**src/rtl/jtag_tap_controller.sv**
```systemverilog
// jtag_tap_controller: IEEE 1149.1 TAP state machine with instruction register,
// bypass register and TDO multiplexer; everything runs on rising TCK.
module jtag_tap_controller #(
    parameter int IR_WIDTH = 4
) (
    input  logic                TCK,
    input  logic                Reset,
    input  logic                TMS,
    input  logic                TDI,
    input  logic                DR_TDO,
    output logic                TDO,
    output logic                TDO_En,
    output logic                Test_Logic_Reset,
    output logic                Run_Test_Idle,
    output logic                Capture_DR,
    output logic                Shift_DR,
    output logic                Update_DR,
    output logic                Capture_IR,
    output logic                Shift_IR,
    output logic                Update_IR,
    output logic [IR_WIDTH-1:0] Instr,
    output logic                Mode
);
    typedef enum logic [3:0] {
        TLR, RTI, SEL_DR, CAP_DR, SH_DR, EX1_DR, PAU_DR, EX2_DR, UPD_DR,
        SEL_IR, CAP_IR, SH_IR, EX1_IR, PAU_IR, EX2_IR, UPD_IR
    } state_t;

    localparam logic [IR_WIDTH-1:0] OP_EXTEST = '0;
    localparam logic [IR_WIDTH-1:0] OP_SAMPLE = IR_WIDTH'(1);
    localparam logic [IR_WIDTH-1:0] OP_INTEST = IR_WIDTH'(2);
    localparam logic [IR_WIDTH-1:0] OP_BYPASS = '1;

    state_t                r_state;
    state_t                w_next;
    logic [IR_WIDTH-1:0]   r_ir;
    logic [IR_WIDTH-1:0]   r_instr;
    logic                  r_bypass;
    logic                  w_bypass_sel;

    always_comb begin
        w_next = TLR;
        unique case (r_state)
            TLR:    w_next = TMS ? TLR    : RTI;
            RTI:    w_next = TMS ? SEL_DR : RTI;
            SEL_DR: w_next = TMS ? SEL_IR : CAP_DR;
            CAP_DR: w_next = TMS ? EX1_DR : SH_DR;
            SH_DR:  w_next = TMS ? EX1_DR : SH_DR;
            EX1_DR: w_next = TMS ? UPD_DR : PAU_DR;
            PAU_DR: w_next = TMS ? EX2_DR : PAU_DR;
            EX2_DR: w_next = TMS ? UPD_DR : SH_DR;
            UPD_DR: w_next = TMS ? SEL_DR : RTI;
            SEL_IR: w_next = TMS ? TLR    : CAP_IR;
            CAP_IR: w_next = TMS ? EX1_IR : SH_IR;
            SH_IR:  w_next = TMS ? EX1_IR : SH_IR;
            EX1_IR: w_next = TMS ? UPD_IR : PAU_IR;
            PAU_IR: w_next = TMS ? EX2_IR : PAU_IR;
            EX2_IR: w_next = TMS ? UPD_IR : SH_IR;
            UPD_IR: w_next = TMS ? SEL_DR : RTI;
            default: w_next = TLR;
        endcase
    end

    // Instr is forced to BYPASS on the edge that enters TLR so it is valid on arrival
    always_ff @(posedge TCK) begin
        if (Reset) begin
            r_state  <= TLR;
            r_ir     <= OP_SAMPLE;
            r_instr  <= OP_BYPASS;
            r_bypass <= 1'b0;
        end else begin
            r_state <= w_next;
            if (r_state == CAP_IR)
                r_ir <= OP_SAMPLE;
            else if (r_state == SH_IR)
                r_ir <= {TDI, r_ir[IR_WIDTH-1:1]};
            if (w_next == TLR || r_state == TLR)
                r_instr <= OP_BYPASS;
            else if (r_state == UPD_IR)
                r_instr <= r_ir;
            if (r_state == CAP_DR)
                r_bypass <= 1'b0;
            else if (r_state == SH_DR && w_bypass_sel)
                r_bypass <= TDI;
        end
    end

    assign Instr        = r_instr;
    assign Mode         = (r_instr == OP_EXTEST) || (r_instr == OP_INTEST);
    assign w_bypass_sel = !((r_instr == OP_EXTEST) || (r_instr == OP_SAMPLE) || (r_instr == OP_INTEST));

    assign Test_Logic_Reset = (r_state == TLR);
    assign Run_Test_Idle    = (r_state == RTI);
    assign Capture_DR       = (r_state == CAP_DR);
    assign Shift_DR         = (r_state == SH_DR);
    assign Update_DR        = (r_state == UPD_DR);
    assign Capture_IR       = (r_state == CAP_IR);
    assign Shift_IR         = (r_state == SH_IR);
    assign Update_IR        = (r_state == UPD_IR);

    assign TDO_En = Shift_DR || Shift_IR;
    assign TDO    = Shift_IR ? r_ir[0] : Shift_DR ? (w_bypass_sel ? r_bypass : DR_TDO) : 1'b0;
endmodule

```
**config.mk**
```make
export PLATFORM = asap7
export DESIGN_NAME = jtag_tap_controller
export DESIGN_NICKNAME = d
export VERILOG_FILES = /design/src/rtl/jtag_tap_controller.sv
export SDC_FILE = /design/constraint.sdc
export NUM_CORES = 1
export LEC_CHECK = 0
export ABC_CLOCK_PERIOD_IN_PS = 353
export BUFFER_PORTS_ARGS = -buffer_cell BUFx2_ASAP7_75t_R
export CORE_ASPECT_RATIO = 1.25
export CORE_MARGIN = 0.75
export CORE_UTILIZATION = 55
export CORNER = BC
export DETAILED_ROUTE_END_ITERATION = 8
export GPL_TIMING_DRIVEN = 0
export PLACE_DENSITY_LB_ADDON = 0.08
export SETUP_SLACK_MARGIN = 2.0
export SYNTH_ARGS = -nofsm -noshare
export SYNTH_HDL_FRONTEND = slang
export SYNTH_SLANG_ARGS = --single-unit
```
**constraint.sdc**
```tcl
# times in ps, capacitances in fF
create_clock -name TCK -period 353 [get_ports TCK]
set_input_delay 35.3 -clock TCK [delete_from_list [all_inputs] [get_ports TCK]]
set_output_delay 35.3 -clock TCK [all_outputs]
set_load 1 [all_outputs]
```
# --- Yosys cells after proc, flatten, opt, wreduce, memory -nomap -nowiden ---
# Index checks and enable logic that the tools add are counted.
word_totals:
  reg_bits: 13
  input_bits: 5
  output_inout_bits: 15
  word_cells: 53
op_classes:
  n_eq_ne: 17
  n_mux: 16
  n_reduce_logical: 16
op_table:
  columns: ["operator", "count"]
  rows:
  - ["one-hot mux 4 bit (12 select lines)", 1]
  - ["equality test 4 bit (second input constant)", 8]
  - ["equality test 4 x 3 -> 1 bit (second input constant)", 4]
  - ["two-way mux 4 bit", 4]
  - ["equality test 4 x 2 -> 1 bit (second input constant)", 3]
  - ["zero test 4 bit", 3]
  - ["OR reduction 2 bit", 5]
  - ["equality test 4 x 1 -> 1 bit (second input constant)", 2]
  - ["two-way mux 1 bit", 6]
  - ["two-way mux 2 bit", 3]
  - ["two-way mux 3 bit", 2]
  - ["logical OR 1 bit", 5]
  - ["OR reduction 3 bit", 1]
  - ["logical AND 1 bit", 1]
  - ["zero test 1 bit", 1]

# --- Depth between registers and ports, before layout ---
# Gate-level depths: netlist of run 1.
depth:
  ltp_word: 6
  depth_mapped: 6
  ltp_nobuf: 4

# --- Worst setup path after synthesis of run 1 ---
# No wires, ideal clock.
synth_timing:
  kind: "flip-flop to output port"
  start: "register r_state[0]"
  end: "output port TDO_En"
  t_arrival_ps: 121.5
  t_required_ps: 317.7
  slack_ps: 196.2
  path_stages_with_launch: 5
  path_buffers: 2
  cell_sequence: "DFFHQNx1 BUFx2 BUFx2 OR4x1 NAND2x1"
synth_via:
  elab_chain_len: 2
  word_cells_on_any_way: 3
  classes_between: "eq/ne (2); reduce/logical (1)"
synth_lines:
  columns: ["item", "line", "rtl"]
  rows:
  - ["from (decl)", "34", "state_t r_state;"]
  - ["from (signal assigned)", "72", "r_state <= w_next;"]
  - ["equality test 4 x 3 -> 1 bit / equality test 4 bit (equally long branches)", "95, 98", null]
  - ["logical OR 1 bit (*)", "101", "assign TDO_En = Shift_DR || Shift_IR;"]
  - ["to (decl)", "12", "output logic TDO_En,"]
# Mark *: on every way between the ends. The rest lies on a longest branch, timed or not.

# --- Worst setup path after layout of run 1 ---
# Ends and elaborated chain as after synthesis.

==> results of run 1 <==
synth_stat cells:
master and count:
AO221x1 1, XNOR2x2 1, OA222x2 1, AOI211x1 2, INVx1 13, AOI21x1 6, AO32x1 1, NOR2x1 10
OA21x2 3, AND4x1 2, OAI22x1 1, DFFHQNx1 13, OR2x2 2, OR3x1 11, AND2x2 6, BUFx2 5
OA211x2 6, BUFx3 3, AO21x1 4, NAND2x1 8, INVx2 1, AND3x1 7, OR4x1 3
worst paths after layout:
kind / endpoint / start / cells past startpoint
min reg2reg: r_ir[1] / r_ir[2] / 2
min: r_bypass / TDI / 2
max: TDO_En / r_state[0] / 5
max reg2reg: r_state[0] / r_state[1] / 5
per-stage QoR:
step                setup slack (ps)  hold WS [ps]  cells  power, mW
floorplan                        196          42.8    110     0.0765
global placement                 176          51.0    167     0.0815
detailed placement               175          52.0    167     0.0817
CTS                              140          25.1    171      0.113
global route                     132          24.8    171      0.116
finish                           141          25.6    171      0.113
per-layer routing:
layer | up-vias | global-route usage | wire length [µm]
M1 | 422 | - | -
M2 | 527 | 0.151 | 84
M3 | 47 | 0.161 | 124
M4 | 17 | 0.0244 | 16
M5 | 0 | 0.0380 | 11
M6 | 0 | 0 | 0
M7 | - | 0 | 0
power by group:
part           total, mW  internal, mW  switching, mW
Combinational     0.0225       0.00969         0.0128
Clock             0.0329        0.0151         0.0179
Sequential        0.0572        0.0565       0.000690
Total              0.113        0.0813         0.0313
logic make-up after synthesis:
kind of cell / count (synthesis) / share of synthesized area
simple gates: 49 / 0.347
flops: 13 / 0.302
xor+xnor: 1 / 0.0128
buf+inv: 22 / 0.0999
compound gates: 25 / 0.238
worst max-delay path: cells and delay by family (launching register included):
kind | cells | cell delay [ps]
simple gates | 2 | 47
flops | 1 | 35
buf+inv | 3 | 63
state kept, by name, summed over array words and instances, names as in the netlist:
| register | flops |
|---|---|
| r_state | 4 |
| Instr | 4 |
| r_bypass | 1 |
| r_ir | 4 |
layout make-up:
cell class                 count  area [µm²]  share of cell area
multi-input combinational     75        7.51               0.490
sequential                    13        3.79               0.247
timing repair buffer          19        1.39              0.0903
tap                           38        1.11              0.0722
buffer                         8       0.627              0.0409
inverter                      14       0.627              0.0409
clock buffer                   4       0.292              0.0190
==> metrics.txt, run 1 <==
Die Footprint 39.5 µm²; Sink Count 13; Synth Instances between 100 and 150; largest net degree at the start of global routing 11; status completed; fin area between 15 and 20 µm²; slowest cell delay on critical path 35 ps; Power Density roughly 7300 nW/µm²; total wire length 236 µm; CP Launch Type flop; Clock Path Buffers 2; Synth area leader DFFHQNx1; placed inst area 15.0 µm²; Congestion Overflow GR 0; slowest stage cell on the critical path DFFHQNx1; Die Width around 5.8 µm; Mean Syn Cell Area 0.114 µm²; Most Frequent Cell on Critical Path BUFx2; RSZ-0062 raised after global routing false; CTS tree built; drt drc 0; Hold WC Path Type in2reg; worst skew pair latency 30 ps; max capacitance violation total 0; IO buf count 19; Vias approximately 1000; WP data arrival roughly 180 ps; Setup crit end kind output port; DR pass1 iterations 3; starting density of the core 0.574; period utilization 0.601; Wirelength per Cell 1.38 µm; final slew viol count 0; drt first-iter violations 10; Final ANT Viol Nets 0; HPWL after DPL 189 µm; clock slew at reported path FFs 18 ps; largest cells by area after synthesis DFFHQNx1 30%, OR3x1 7.7%, NOR2x1 7.0%; boundary pin count 20; Die Y 6.84 µm; Total Nets Final ~140; Final Wtd Congestion 0.532; reg-to-reg setup timing slack 198 ps; crit path max fanout 10; htree depth 1; worst path cell trace BUFx2 -> BUFx2 -> OR4x1 -> NAND2x1 -> BUFx2; Core Area 21.9 µm²; type of the worst setup path reg2out; clk_skew 1.36 ps; Mapped Nets 115; leakage power 10.1 nW; CTS resizes 0; # fillers roughly 150; Antenna Cells 0; Worst Path Required 318 ps; Yosys top cell area share 0.302; FF+latch count, synth 13; GRT Total Usage 0.0769; worst vdd ir 2.93 mV; Setup-failing EPs final 0; first-pass GRT wire length 400 µm; YS warnings 1; cts bufs inserted 3; TNS Setup 0 ps; std cell rows 19; synthesized area between 10 and 15 µm²; Slew Limit Headroom 0.876; vias in the first global route 998; DR vias/cell 5.92; Min Clock Period, post-route 212 ps; area delta synth->final 22.2%; most frequent cells in the layout 28 x BUFx2, 13 x DFFHQNx1, 13 x INVx1, 11 x OR3x1, 10 x NOR2x1; Fin. Hold Viols 0; root buf cell BUFx2; f_max 4720 MHz; final cell utilization of the core 0.701; share of layout cells above drive strength 1 0.383; Worst Max-Slew Pin Slew 39.6 ps; Seq/Total Area, Yosys 0.302; hold_buf cts 0; commonest non-fill, non-tap cell in the layout BUFx2; Setup Fix Bufs, Post-CTS 0; unique cell type count in the Yosys netlist 23
(Power assumes the default switching activity.)
==> run 2, diff against run 1 <==
Settings changed: ABC_CLOCK_PERIOD_IN_PS 353 to 200, CORE_UTILIZATION 55 to 54.
Clock period 353 ps to 200 ps, I/O delays scaled along.
==> run 2 against run 1 <==
Global-route usage rose by 0.11 points. Sequential share of layout area shrank 0.069 points. Worst setup slack lost 130 ps. Critical path type unchanged. Die area increased by 1.4%. First-iteration DRC count rose by 60%.
==> metrics.txt, run 2 (synthesis results as in run 1) <==
share of layout cells above drive strength 1 0.391 (+0.00752); crit path max fanout 10 (unchanged); cts bufs inserted 3 (unchanged); worst skew pair latency 30 ps (about the same); Crit Reg-Reg Startpoint r_state[2]; DR pass1 iterations 3 (unchanged); routed wl M4 16 µm (unchanged); Die Footprint 40.0 µm² (+1.4%); WL M2 82 µm (-2.4%); Fin. Hold Viols 0 (unchanged); worst vdd ir 4.57 mV (+56%); WL M3 122 µm (-1.6%); f_max 5210 MHz; DR vias/cell 5.93 (about the same); slowest stage cell on the critical path DFFHQNx2; Congestion Overflow GR 0 (unchanged); GRT Total Usage 0.0780 (+0.00114); Slew Limit Headroom 0.884 (+0.00770); Setup crit end kind output port; Sink Count 13 (unchanged); commonest non-fill, non-tap cell in the layout BUFx2; Setup-failing EPs final 0 (unchanged); Worst Path Required 180 ps (-138 ps); TNS Setup 0 ps (unchanged); drt drc 0 (unchanged); boundary pin count 20 (unchanged); leakage power 10.3 nW (+2.2%); cells on worst reg2reg path 5 (unchanged); Hold WC Path Type in2reg; slowest cell delay on critical path 52 ps (+18 ps); max capacitance violation total 0 (unchanged); area delta synth->final 23.0%; starting density of the core 0.574 (unchanged); Final ANT Viol Nets 0 (unchanged); Min-Delay Path Depth 3 (+1); hold_buf cts 0 (unchanged); largest net degree at the start of global routing 11 (unchanged); final slew viol count 0 (unchanged); drt first-iter violations 16 (+6); Final Wtd Congestion 0.528 (-0.71%); type of the worst setup path reg2out; crit path to TDO_En; worst path cell trace BUFx3 -> OR4x1 -> NAND2x1 -> BUFx2; CTS tree built; period utilization 0.960; root buf cell BUFx2; M2 Use GR 0.152 (+0.000896); RSZ-0062 raised after global routing true; HPWL after DPL 183 µm (-2.9%); GR peak layer M3; Setup Fix Bufs, Post-CTS 0 (unchanged); status completed; Total Nets Final 139 (unchanged); htree depth 1 (unchanged); clock slew at reported path FFs 17 ps (about the same); IO buf count 19 (unchanged); reg-to-reg setup timing slack 47 ps (-151 ps); Min Clock Period, post-route 192 ps; Vias 1014 (+0.099%); Wirelength per Cell 1.35 µm (-2.1%); most frequent cells in the layout 24 x BUFx2, 13 x INVx1, 12 x DFFHQNx1, 11 x OR3x1, 10 x NOR2x1; placed cell count 167 (unchanged); M4 Use GR 0.0222 (-0.00212); # fillers 127 (-12%); first-pass GRT wire length 411 µm (+2.8%); Clock Path Buffers 2 (unchanged); Pwr Total 200 µW (+78%); start point of the critical path r_state[1]; std cell rows 19 (unchanged); CTS resizes 0 (unchanged); total wire length 231 µm (-2.1%); WP data arrival 172 ps (-5 ps); Die Y 6.89 µm (+0.72%); Die Width 5.81 µm (+0.68%); Power Density 13000 nW/µm² (+76%); Non-Filler Instances 171 (unchanged); Antenna Cells 0 (unchanged); worst r2r dst r_ir[2]; Core Area 21.9 µm² (unchanged); clk_skew 1.37 ps (+0.0139 ps); Worst Max-Slew Pin Slew 37.1 ps (-2.46 ps); vias in the first global route 1012 (+1.4%); CP Launch Type flop; GRT M3 Usage 0.169 (+0.00810)
-- run 2: changes by cell type in the layout (fill, tap and decap cells not counted) --
cell / change
BUFx3: +3
BUFx2: -4
BUFx4f: +1
DFFHQNx1: -1
DFFHQNx2: +1
-- run 2: metal layers --
layer / part of all wire / up-vias
M6: 0 / 0
M3: 0.53 / 53
M2: 0.35 / 524
M5: 0.043 / 0
M7: 0 / -
M4: 0.069 / 15
M1: - / 422
-- run 2: per-stage QoR --
stage          setup slack, ps  hold slack, ps  cell area, µm²   util
6_report                  8.02            10.5            15.4  0.706
4_1_cts                   2.16            10.1            15.3  0.701
2_1_floorplan             49.4            27.5            12.6      -
5_1_grt                   1.91            9.18            15.4  0.706
3_5_place_dp              37.8            44.4            15.0  0.688
3_3_place_gp              38.3            43.9            15.0  0.688
-- run 2: cell type report --
type / instances / area [µm²] / share of cell area
inverter: 14 / 0.627 / 0.0406
timing repair buffer: 19 / 1.39 / 0.0897
multi-input combinational: 75 / 7.51 / 0.486
buffer: 8 / 0.714 / 0.0463
sequential: 13 / 3.81 / 0.246
tap: 38 / 1.11 / 0.0718
clock buffer: 4 / 0.292 / 0.0189
-- run 2: worst min path at each step --
stage / start / to
after floorplan: Reset / r_state[2]
after global placement: Reset / r_state[2]
after detailed placement: Reset / r_state[2]
after CTS: TDI / r_bypass
after global routing: TDI / r_bypass
final: Reset / r_state[2]
-- run 2: report_power, final --
| group | internal (mW) | switching (mW) |
|---|---|---|
| Combinational | 0.0182 | 0.0227 |
| Clock | 0.0266 | 0.0313 |
| Sequential | 0.0999 | 0.00131 |
-- run 2: worst max-delay path: cells and delay by family (launching register included) --
kind / cells / cell delay, ps
buffers and inverters: 2 / 40
AND/OR/NAND/NOR: 2 / 48
flip-flops: 1 / 52
